<file path="src/rtl/player_cmd_scheduler.sv">
// Serializes front-panel button presses and end-of-song into one command stream:
// sticky pending bits, opposite-request cancellation, priority grant, post-command hold-off.
module player_cmd_scheduler #(
    parameter int unsigned HOLDOFF_CYCLES = 4
) (
    input  logic       clk,
    input  logic       reset,
    input  logic       next_song,
    input  logic       prev_song,
    input  logic       play_pause,
    input  logic       pass_30s,
    input  logic       back_30s,
    input  logic       pass_10s,
    input  logic       back_10s,
    input  logic       end_of_song,
    input  logic       cmd_ready,
    output logic       cmd_valid,
    output logic [2:0] cmd_code,
    output logic       busy,
    output logic [6:0] pending,
    output logic       dropped
);

    typedef enum logic [1:0] {
        S_IDLE    = 2'd0,
        S_ISSUE   = 2'd1,
        S_HOLDOFF = 2'd2
    } state_t;

    localparam int unsigned CW   = (HOLDOFF_CYCLES > 1) ? $clog2(HOLDOFF_CYCLES) : 1;
    localparam int unsigned LOAD = (HOLDOFF_CYCLES == 0) ? 0 : HOLDOFF_CYCLES - 1;
    localparam int unsigned NP   = 3;
    localparam logic [6:0]  SEEK_MASK = 7'b111_1000;

    state_t        state_q, state_d;
    logic [7:0]    in_q, in_d, rise;
    logic [6:0]    pending_q, pending_d;
    logic [6:0]    after_grant, resolved;
    logic [2:0]    code_q, code_d;
    logic          valid_q, valid_d;
    logic          busy_q, busy_d;
    logic          dropped_q, dropped_d;
    logic [CW-1:0] cnt_q, cnt_d;
    logic          grant;
    logic [2:0]    grant_idx;
    logic          grant_drop;
    logic [NP-1:0] pair_drop;

    // Bit 7 is end_of_song; bits 6..0 match the pending vector layout.
    assign in_d = {end_of_song, back_10s, pass_10s, back_30s, pass_30s,
                   play_pause, prev_song, next_song};
    assign rise = in_d & ~in_q;

    always_comb begin
        grant      = (state_q == S_IDLE) && (|pending_q);
        grant_idx  = 3'd0;
        grant_drop = 1'b0;
        for (int i = 6; i >= 0; i--) begin
            if (pending_q[i]) begin
                grant_idx = 3'(i);
            end
        end
        after_grant = pending_q;
        if (grant) begin
            after_grant[grant_idx] = 1'b0;
            // A track change makes any queued seek meaningless.
            if (grant_idx <= 3'd1) begin
                grant_drop  = |(pending_q & SEEK_MASK);
                after_grant = after_grant & ~SEEK_MASK;
            end
        end
    end

    generate
        for (genvar gi = 0; gi < NP; gi++) begin : g_pair
            localparam int unsigned A = (gi == 0) ? 0 : ((gi == 1) ? 3 : 5);
            localparam int unsigned B = A + 1;
            logic cancel;
            assign cancel = (rise[A] & (rise[B] | after_grant[B])) |
                            (rise[B] & after_grant[A]);
            assign resolved[A]   = ~cancel & (after_grant[A] | rise[A]);
            assign resolved[B]   = ~cancel & (after_grant[B] | rise[B]);
            assign pair_drop[gi] = cancel;
        end
    endgenerate

    assign resolved[2] = after_grant[2] | rise[2];

    always_comb begin
        pending_d = resolved;
        // End of song forces a next-track request that nothing may cancel.
        if (rise[7]) begin
            pending_d[0] = 1'b1;
            pending_d[1] = 1'b0;
        end
        dropped_d = grant_drop | (|pair_drop);
    end

    always_comb begin
        state_d = state_q;
        code_d  = code_q;
        valid_d = valid_q;
        cnt_d   = cnt_q;
        unique case (state_q)
            S_IDLE: begin
                if (grant) begin
                    state_d = S_ISSUE;
                    valid_d = 1'b1;
                    code_d  = grant_idx + 3'd1;
                end
            end
            S_ISSUE: begin
                if (cmd_ready) begin
                    valid_d = 1'b0;
                    code_d  = 3'd0;
                    if (HOLDOFF_CYCLES == 0) begin
                        state_d = S_IDLE;
                    end else begin
                        state_d = S_HOLDOFF;
                        cnt_d   = CW'(LOAD);
                    end
                end
            end
            S_HOLDOFF: begin
                if (cnt_q == '0) begin
                    state_d = S_IDLE;
                end else begin
                    cnt_d = cnt_q - CW'(1);
                end
            end
            default: begin
                state_d = S_IDLE;
                valid_d = 1'b0;
                code_d  = 3'd0;
                cnt_d   = '0;
            end
        endcase
        busy_d = (state_d != S_IDLE);
    end

    always_ff @(posedge clk or negedge reset) begin
        if (!reset) begin
            state_q   <= S_IDLE;
            in_q      <= '1;
            pending_q <= '0;
            code_q    <= '0;
            valid_q   <= 1'b0;
            busy_q    <= 1'b0;
            dropped_q <= 1'b0;
            cnt_q     <= '0;
        end else begin
            state_q   <= state_d;
            in_q      <= in_d;
            pending_q <= pending_d;
            code_q    <= code_d;
            valid_q   <= valid_d;
            busy_q    <= busy_d;
            dropped_q <= dropped_d;
            cnt_q     <= cnt_d;
        end
    end

    assign cmd_valid = valid_q;
    assign cmd_code  = code_q;
    assign busy      = busy_q;
    assign pending   = pending_q;
    assign dropped   = dropped_q;

endmodule

</file>
<file path="config.mk">
export PLATFORM = asap7
export DESIGN_NAME = player_cmd_scheduler
export DESIGN_NICKNAME = d
export VERILOG_FILES = /design/src/rtl/player_cmd_scheduler.sv
export SDC_FILE = /design/constraint.sdc
export NUM_CORES = 1
export LEC_CHECK = 0
export ABC_AREA = 1
export ABC_CLOCK_PERIOD_IN_PS = 500
export BUFFER_PORTS_ARGS = -buffer_cell BUFx2_ASAP7_75t_R
export CAP_MARGIN = 0
export CORE_MARGIN = 2
export CORE_UTILIZATION = 56
export CORNER = WC
export DETAILED_ROUTE_END_ITERATION = 16
export GPL_TIMING_DRIVEN = 0
export MAX_ROUTING_LAYER = M5
export PLACE_DENSITY = 0.82
export SLEW_MARGIN = 10
export SYNTH_ARGS = -nofsm -noshare
export SYNTH_HDL_FRONTEND = slang
export SYNTH_SLANG_ARGS = --single-unit
</file>
<file path="constraint.sdc">
# times in ps, capacitances in fF
create_clock -name clk -period 500 [get_ports clk]
set_input_delay 100 -clock clk [delete_from_list [all_inputs] [get_ports clk]]
set_output_delay 100 -clock clk [all_outputs]
set_load 5 [all_outputs]
</file>
==> impl_metrics.csv, run 1 <==
group,metric,value,unit
status,status,"finished clean",
synthesis,synthCells,140,
pwr,leakage,203,nW
setup_path,path_buf_inv,1,
clock_network,cts_resized,0,
setup_path,arrival,502,ps
detailed_routing,drc,0,
clock_network,cts_root_buf,"BUFx2",
setup_path,slowest_stage,"DFFASRHQNx1",
setup_path,rrSetupSlack,54,ps
global_routing,grt_max_degree,26,
setup_path,required,555,ps
setup_path,r2r_end,"pending[6]",
synthesis,syn_area,19.9,um^2
place,place_inst,229,
timing,clock_skew,8.25,ps
synthesis,synthFlopType,"DFFASRHQNx1",
setup_path,cp-end-kind,"flip-flop",
global_routing,grt_pass1_wl,539,um
timing,tightest_slew,180,ps
min_path,hp-start,"end_of_song",
clock_network,cts_buffer_depth,2,
detailed_routing,wl_per_cell,1.42,um
place,portBuffers,23,
die,initial_core_util,59.6,%
min_path,hold_path_class,"primary input to flip-flop",
pwr,ir_worst_vdd,0.00694,V
synthesis,yosysUniqueCellTypes,25,
clock_network,postCtsSetupBuffers,0,
timing,min_period,446,ps
setup_path,crit_path_start_kind,"flip-flop",
timing,setup_viol,0,
setup_path,worst-setup-path-type,"flip-flop to flip-flop",
final_layout,fill_cells,181,
final_layout,n_antenna_cell,0,
die,die-area,99.2,um^2
final_layout,drive_gt1_share,28.8,%
global_routing,first_global_vias,1218,
setup_path,path_cells,"NAND2x2 -> NOR2x2 -> AOI21x1 -> NAND2x1 -> OAI21x1 -> NAND2x1 -> NAND2x2 -> NAND2x1 -> INVx2",
die,fp.coreArea,33.4,um^2
timing,slew_headroom,43.6,%
pwr,p_per_area,9970,nW/um^2
clock_network,numCtsBuffers,3,
synthesis,yosysWarnings,1,
clock_network,clk_pin_slew,65,ps
min_path,min_path_cells,1,
clock_network,insertion_delay,73,ps
die,die_h,9.96,um
timing,hold_viol_final,0,
detailed_routing,detail_route.iter0.violations,13,
synthesis,synthArstFlopShare,100,%
setup_path,max_stage_delay,137,ps
final_layout,area_growth,22.0,%
synthesis,ys_seq_area_share,47.7,%
detailed_routing,dr.pass1.iters,2,
die,die_w,9.96,um
setup_path,reg2reg_from,"pending[5]",
setup_path,critPathMaxFanout,5,
place,gp_congestion,0.524,
detailed_routing,num_vias,1290,
clock_network,holdBufCountCts,0,
detailed_routing,finalWirelength,330,um
timing,maxSlewViolCount,0,
die,row_count,21,
detailed_routing,ant_nets,0,
final_layout,num-nets-final,203,
detailed_routing,vias_per_cell,5.54,
timing,grt_setup_unrepaired,"no",
global_routing,grt_usage,5.46,%
global_routing,grt_overflow,0,
setup_path,r2r_cells,9,
die,io_pins,24,
clock_network,cts_max_level,1,
place,hpwlAfterDp,284,um
setup_path,path_common_cell,"NAND2x1",
timing,fin_setup_tns,0,ps
clock_network,cts_sinks,25,
timing,timing.fmax,2240,MHz
synthesis,ys_ff_latch,25,
synthesis,syn_area_per_cell,0.142,um^2
final_layout,instances_no_fill,233,
setup_path,crit_family,"simple AND/OR/NAND/NOR gates",
run,drv_cap,0,
min_path,hold_end,"in_q[7]",
timing,min_period_over_period,89.2,%
clock_network,cts_tree,"done",
## area by class of cell
cell class / count / area [um^2] / area share (%)
plain buffers: 2 / 0.219 / 0.901
clock buffers: 4 / 0.423 / 1.74
inverters: 27 / 1.25 / 5.17
multi-input cells: 85 / 8.89 / 36.7
flip-flops and latches: 25 / 9.48 / 39.1
well taps: 42 / 1.22 / 5.05
tie cells: 25 / 1.09 / 4.51
repair buffers: 23 / 1.68 / 6.91
## registers in the layout, summed over array words and instances (netlist names)
name,cells
in_q,8
state_q,2
dropped,1
cmd_code,3
cmd_valid,1
pending,7
busy,1
cnt_q,2
## layer usage
metal	vias up	wire, um	track usage [%]
M6	0	0	-
M4	15	23	1.31
M7	-	0	-
M5	0	13	1.42
M2	702	127	8.81
M3	59	166	8.74
M1	514	-	-
## synth_stat cells (2+ instances only)
cell type    count  area share [%]
AO22x1           2             1.3
AOI21x1          8             4.7
INVx1           22             4.8
NOR2x2           2             1.5
AO21x1          13             5.7
OA21x2           3             1.5
AND2x2           9             4.0
NAND2x1         17             7.5
DFFASRHQNx1     25              48
NAND2x2          4             2.9
NOR2x1           8             3.5
OAI21x1         10             5.9
INVx2            5             1.5
## cells by family after synthesis
kind of cell / Yosys count / share of synthesized area, %
AO/OA/AOI/OAI: 39 / 21.3
other: 1 / 0.220
XOR/XNOR: 1 / 0.806
flip-flops: 25 / 47.7
buffers and inverters: 29 / 7.40
AND/OR/NAND/NOR: 45 / 22.6
## power by group
group / internal (W) / switching (W) / total [W] / leakage [nW]
clock: 0.0000115 / 0.0000134 / 0.0000249 / 7.07
sequential: 0.0000637 / 0.0000152 / 0.0000790 / 60.8
combinational: 0.0000545 / 0.0000834 / 0.000138 / 135
total: 0.000130 / 0.000112 / 0.000242 / 203
## layout by cell type, fill, tap and decap left out, drive strengths merged, types with 8 or more instances in the layout
cell type	count
TIEHI	25
NAND2	21
AOI21	8
DFFASRHQN	25
AO21	13
OAI21	10
AND2	10
BUF	29
NOR2	10
INV	27
## worst max path at each step
| stage | start | to | depth (start not counted) |
|---|---|---|---|
| 3_5_place_dp | pending[5] | pending[6] | 9 |
| 2_1_floorplan | pending[2] | dropped | 8 |
| 5_1_grt | pending[5] | pending[6] | 9 |
| 6_report | pending[5] | pending[6] | 9 |
| 3_3_place_gp | pending[5] | pending[6] | 9 |
| 4_1_cts | pending[5] | pending[6] | 9 |
## per-stage QoR
stage | utilization [%] | instance area (um^2) | setup slack, ps | total power [W] | hold slack (ps)
after floorplan | - | 20.9 | 81.8 | 0.000194 | 57.2
after detailed placement | 71.4 | 23.8 | 60.5 | 0.000219 | 97.4
final | 72.7 | 24.3 | 53.8 | 0.000242 | 16.8
after global routing | 72.7 | 24.3 | 37.0 | 0.000252 | 9.19
after CTS | 72.7 | 24.3 | 54.4 | 0.000243 | 15.5
after global placement | 71.4 | 23.8 | 66.0 | 0.000217 | 97.2
(Power assumes the default switching activity.)
==> inputs of run 2 (changes only) <==
--- a/config.mk
+++ b/config.mk
@@ -7,12 +7,12 @@
 export LEC_CHECK = 0
 export ABC_AREA = 1
 export ABC_CLOCK_PERIOD_IN_PS = 500
-export BUFFER_PORTS_ARGS = -buffer_cell BUFx2_ASAP7_75t_R
 export CAP_MARGIN = 0
 export CORE_MARGIN = 2
-export CORE_UTILIZATION = 56
+export CORE_UTILIZATION = 62
 export CORNER = WC
 export DETAILED_ROUTE_END_ITERATION = 16
+export DONT_BUFFER_PORTS = 1
 export GPL_TIMING_DRIVEN = 0
 export MAX_ROUTING_LAYER = M5
 export PLACE_DENSITY = 0.82
==> run 2 against run 1 <==
  * Register-to-register slack worse by 12 ps
  * Non-clock buffer count is 14 lower
  * Clock skew fell by 0.36 ps
  * Utilization increased by 4.1 points
  * Die area shrank 5.9%
  * Hold slack worse by 4.5 ps
  * First-iteration DRC count rose to 2.5 times the previous value
  * Combinational power is 7% lower
  * Total power down 6.2%
  * Largest cell class unchanged
  * Largest power group unchanged
  * Highest routed layer unchanged
==> impl_metrics.csv, run 2 (synthesis gave the netlist of run 1 again) <==
group,metric,value,unit
global_routing,grt_pass1_wl,565,um
timing,min_period,458,ps
die,initial_core_util,66.2,%
final_layout,layout_common_cells,"25 x DFFASRHQNx1, 25 x TIEHIx1, 22 x INVx1, 17 x NAND2x1",
global_routing,grt_overflow,0,
clock_network,cts_root_buf,"BUFx2",
setup_path,cp-end-kind,"flip-flop",
setup_path,slowest_stage,"DFFASRHQNx1",
detailed_routing,drc,0,
die,die_h,9.66,um
detailed_routing,dr.pass1.iters,2,
detailed_routing,detail_route.iter0.violations,33,
timing,maxSlewViolCount,0,
clock_network,cts_sinks,25,
final_layout,largest_register_ffs,8,
clock_network,insertion_delay,75,ps
die,row_count,20,
global_routing,grt_usage,6.33,%
pwr,ir_worst_vdd,0.00728,V
min_path,hold_path_class,"primary input to flip-flop",
clock_network,cts_buffer_depth,2,
timing,grt_setup_unrepaired,"no",
clock_network,postCtsSetupBuffers,0,
detailed_routing,vias_per_cell,5.83,
setup_path,crit_family,"flip-flops",
die,fp.coreArea,30.0,um^2
setup_path,arrival,511,ps
status,status,"finished clean",
setup_path,required,553,ps
global_routing,grt_max_degree,26,
timing,fin_setup_tns,0,ps
detailed_routing,num_vias,1265,
place,hpwlAfterDp,288,um
timing,slew_headroom,43.2,%
timing,tightest_slew,182,ps
timing,setup_slack,41.7,ps
clock_network,cts_resized,0,
timing,timing.fmax,2180,MHz
setup_path,path_buf_inv,1,
timing,setup_viol,0,
detailed_routing,ant_nets,0,
pwr,p_per_area,9840,nW/um^2
final_layout,design_area,23.1,um^2
clock_network,holdBufCountCts,9,
detailed_routing,wl_per_cell,1.56,um
place,gp_congestion,0.588,
setup_path,crit_path_start_kind,"flip-flop",
clock_network,clk_pin_slew,66,ps
clock_network,numCtsBuffers,3,
detailed_routing,finalWirelength,339,um
setup_path,critPathMaxFanout,5,
die,die-area,93.4,um^2
final_layout,num-nets-final,189,
setup_path,path_cells,"INVx1 -> AOI21x1 -> OAI21x1 -> NOR2x1 -> OAI21x1 -> NAND2x1 -> NAND2x1 -> NAND3x1",
die,die_w,9.66,um
place,dp_slack,39.8,ps
final_layout,drive_gt1_share,23.2,%
timing,min_period_over_period,91.7,%
final_layout,largest-register,"in_q",
clock_network,cts_tree,"done",
die,io_pins,24,
place,portBuffers,0,
global_routing,first_global_vias,1212,
setup_path,max_stage_delay,138,ps
timing,hold_viol_final,0,
timing,clock_skew,7.89,ps
place,postPlaceCellArea,22.1,um^2
run,drv_cap,0,
setup_path,worst-setup-path-type,"flip-flop to flip-flop",
pwr,leakage,184,nW
final_layout,area_growth,16.0,%
clock_network,cts_max_level,1,
final_layout,n_antenna_cell,0,
==> run 2: cell types whose count changed in the layout (fill, tap and decap cells not counted), sizes merged <==
| cell | before | now |
|---|---|---|
| BUF | 29 | 14 |
| INV | 27 | 28 |
==> run 2: power breakdown <==
| group | total [W] | leakage (nW) | switching [W] | internal [W] |
|---|---|---|---|---|
| logic | 0.000128 | 119 | 0.0000820 | 0.0000462 |
| registers | 0.0000787 | 60.8 | 0.0000149 | 0.0000637 |
| clock network | 0.0000199 | 4.24 | 0.0000141 | 0.00000577 |
==> run 2: routing by layer <==
layer | track usage, % | vias to the layer above | wire [um]
M1 | - | 486 | -
M4 | 2.19 | 13 | 43
M7 | - | - | 0
M2 | 10.2 | 682 | 119
M5 | 1.81 | 0 | 17
M6 | - | 0 | 0
M3 | 9.56 | 84 | 158
==> run 2: worst register-to-register path: stages, from the launching register on <==
cell and delay, ps:
DFFASRHQNx1 138, INVx1 73, AOI21x1 52, OAI21x1 40, NOR2x1 26, OAI21x1 25, NAND2x1 34, NAND2x1 22
NAND3x1 28
==> run 2: path summary, 6_finish.rpt <==
path | startpoint | end | slack [ps] | cells after the start
max reg2reg | pending[2] | dropped | 42 | 8
min reg2reg | in_q[2] | pending[2] | 90 | 1
max | pending[2] | dropped | 42 | 8
max in group asynchronous | reset | in_q[4] | 364 | 1
min in group asynchronous | reset | dropped | 40 | 1
min | pass_30s | in_q[3] | 12 | 1
==> run 2: through the flow <==
step | hold WS [ps] | util (%) | instances | total power [W]
2_1_floorplan | 57.2 | - | 164 | 0.000194
3_3_place_gp | 60.8 | 73.6 | 204 | 0.000204
3_5_place_dp | 61.2 | 73.6 | 204 | 0.000207
4_1_cts | 10.1 | 76.8 | 217 | 0.000228
5_1_grt | 2.36 | 76.8 | 217 | 0.000237
6_report | 12.3 | 76.8 | 217 | 0.000227
==> run 2: area by class of cell <==
cell class,count,area [um^2]
tie,25,1.09
tap,40,1.17
timing repair buffer,9,0.656
clock buffer,3,0.219
sequential,25,9.48
clock inverter,1,0.0875
fill,150,6.97
multi-input combinational,85,8.89
buffer,2,0.219
inverter,27,1.25
==> inputs of run 3 (changes only) <==
--- a/config.mk
+++ b/config.mk
@@ -8,7 +8,7 @@
 export ABC_AREA = 1
 export ABC_CLOCK_PERIOD_IN_PS = 500
 export CAP_MARGIN = 0
-export CORE_MARGIN = 2
+export CORE_MARGIN = 1.5
 export CORE_UTILIZATION = 62
 export CORNER = WC
 export DETAILED_ROUTE_END_ITERATION = 16
==> run 3 against run 2 <==
  * Routed wire length fell by 6.2%
  * Clock-buffer cell count rose by 1
  * Cell area barely moved
  * Critical path depth did not move
  * Highest routed layer unchanged
  * Largest cell class unchanged
==> impl_metrics.csv, run 3 (synthesis gave the netlist of run 1 again) <==
group,metric,value,unit
setup_path,r2r_end,"dropped",
global_routing,grt_max_degree,26,
setup_path,worst-setup-path-type,"flip-flop to flip-flop",
timing,fin_setup_tns,0,ps
global_routing,grt_usage,6.98,%
clock_network,postCtsSetupBuffers,0,
pwr,ir_worst_vdd,0.00731,V
timing,clock_skew,7.63,ps
final_layout,layout_common_cells,"25 x DFFASRHQNx1, 25 x TIEHIx1, 22 x INVx1, 17 x NAND2x1, 14 x BUFx2",
setup_path,arrival,510,ps
detailed_routing,wl_per_cell,1.47,um
setup_path,cp-end-kind,"flip-flop",
min_path,hp-start,"back_30s",
clock_network,cts_resized,0,
global_routing,first_global_vias,1184,
min_path,hold_end,"in_q[4]",
detailed_routing,vias_per_cell,5.71,
pwr,p_int,0.000116,W
clock_network,cts_tree,"done",
place,portBuffers,0,
clock_network,cts_root_buf,"BUFx2",
die,fp.coreArea,30.3,um^2
die,die-area,75.0,um^2
die,initial_core_util,65.6,%
timing,grt_setup_unrepaired,"no",
die,io_pins,24,
min_path,hold_path_class,"primary input to flip-flop",
clock_network,cts_max_level,1,
detailed_routing,wirelength_m2,115,um
global_routing,grt_overflow,0,
setup_path,required,544,ps
global_routing,grt_pass1_wl,534,um
pwr,p_sw_share,48.3,%
timing,slew_headroom,43.7,%
clock_network,holdBufCountCts,9,
setup_path,max_stage_delay,139,ps
min_path,min_path_cells,1,
detailed_routing,ant_nets,0,
die,die_h,8.66,um
setup_path,reg2reg_from,"pending[2]",
clock_network,insertion_delay,72,ps
clock_network,cts_buffer_depth,2,
setup_path,crit_family,"flip-flops",
pwr,pwr-share-comb,56.3,%
final_layout,post-route-util,76.0,%
timing,maxSlewViolCount,0,
timing,setup_viol,0,
setup_path,path_cells,"INVx1 -> AOI21x1 -> OAI21x1 -> NOR2x1 -> OAI21x1 -> NAND2x1 -> NAND2x1 -> NAND3x1",
detailed_routing,num_vias,1240,
pwr,p_sw,0.000109,W
timing,min_period,466,ps
detailed_routing,m3_length,156,um
setup_path,path_buf_inv,1,
timing,tightest_slew,180,ps
final_layout,num-nets-final,189,
pwr,p_clk_share,8.5,%
final_layout,n_antenna_cell,0,
detailed_routing,detail_route.iter0.violations,7,
run,drv_cap,0,
pwr,p_per_area,9770,nW/um^2
pwr,seqPwrFrac,35.2,%
setup_path,crit_path_start_kind,"flip-flop",
clock_network,clk_pin_slew,61,ps
detailed_routing,wl_m4,28,um
clock_network,numCtsBuffers,3,
status,status,"finished clean",
place,gp_congestion,0.531,
final_layout,area_growth,15.9,%
final_layout,largest-register,"in_q",
detailed_routing,drc,0,
setup_path,slowest_stage,"DFFASRHQNx1",
timing,min_period_over_period,93.1,%
die,die_w,8.66,um
timing,hold_viol_final,0,
pwr,leakage,184,nW
setup_path,critPathMaxFanout,5,
place,hpwlAfterDp,267,um
detailed_routing,finalWirelength,318,um
setup_path,r2r_cells,8,
die,row_count,20,
final_layout,largest_register_ffs,8,
final_layout,drive_gt1_share,23.2,%
timing,timing.fmax,2150,MHz
clock_network,cts_sinks,25,
setup_path,rrSetupSlack,34,ps
detailed_routing,dr.pass1.iters,2,
run 3: changes by cell type in the layout (fill, tap and decap cells not counted):
cell	before	now
INVx4	1	0
BUFx2	13	14
run 3: metrics by stage:
stage               std cells  worst slack, ps  total power, W  hold slack, ps  cell area (um^2)
floorplan                 164             81.8        0.000194            57.2              20.9
global placement          204             47.9        0.000204            59.3              22.1
detailed placement        204             43.6        0.000206            59.7              22.1
CTS                       217             35.2        0.000227            14.7              23.1
global route              217             18.3        0.000234            10.9              23.1
finish                    217             34.3        0.000225            16.4              23.1
run 3: how the worst max path moves through the flow:
stage	from	end	slack, ps	depth (start not counted)
final	pending[2]	dropped	34	8
after global placement	pending[2]	dropped	48	8
after CTS	pending[2]	dropped	35	8
after global routing	pending[2]	dropped	18	8
after floorplan	pending[2]	dropped	82	8
after detailed placement	pending[2]	dropped	44	8
run 3: cell type report:
cell class	instances	area, um^2
sequential	25	9.48
multi-input combinational	85	8.89
fill	154	7.28
inverter	27	1.25
tap	40	1.17
tie	25	1.09
timing repair buffer	9	0.656
clock buffer	4	0.292
buffer	2	0.219
run 3: power by group through the flow:
stage                     Sequential, W  Combinational (W)   Clock, W
after floorplan               0.0000783           0.000116          0
after global placement        0.0000799           0.000124          0
after detailed placement      0.0000806           0.000126          0
after CTS                     0.0000792           0.000128  0.0000196
after global routing          0.0000803           0.000133  0.0000209
final                         0.0000792           0.000127  0.0000192
run 3: routing by layer:
layer | up-vias | share of wire [%] | global-route usage [%]
M4 | 18 | 8.8 | 1.66
M5 | 0 | 5.7 | 2.40
M3 | 67 | 49 | 10.7
M7 | - | 0 | -
M2 | 669 | 36 | 11.4
M1 | 486 | - | -
M6 | 0 | 0 | -
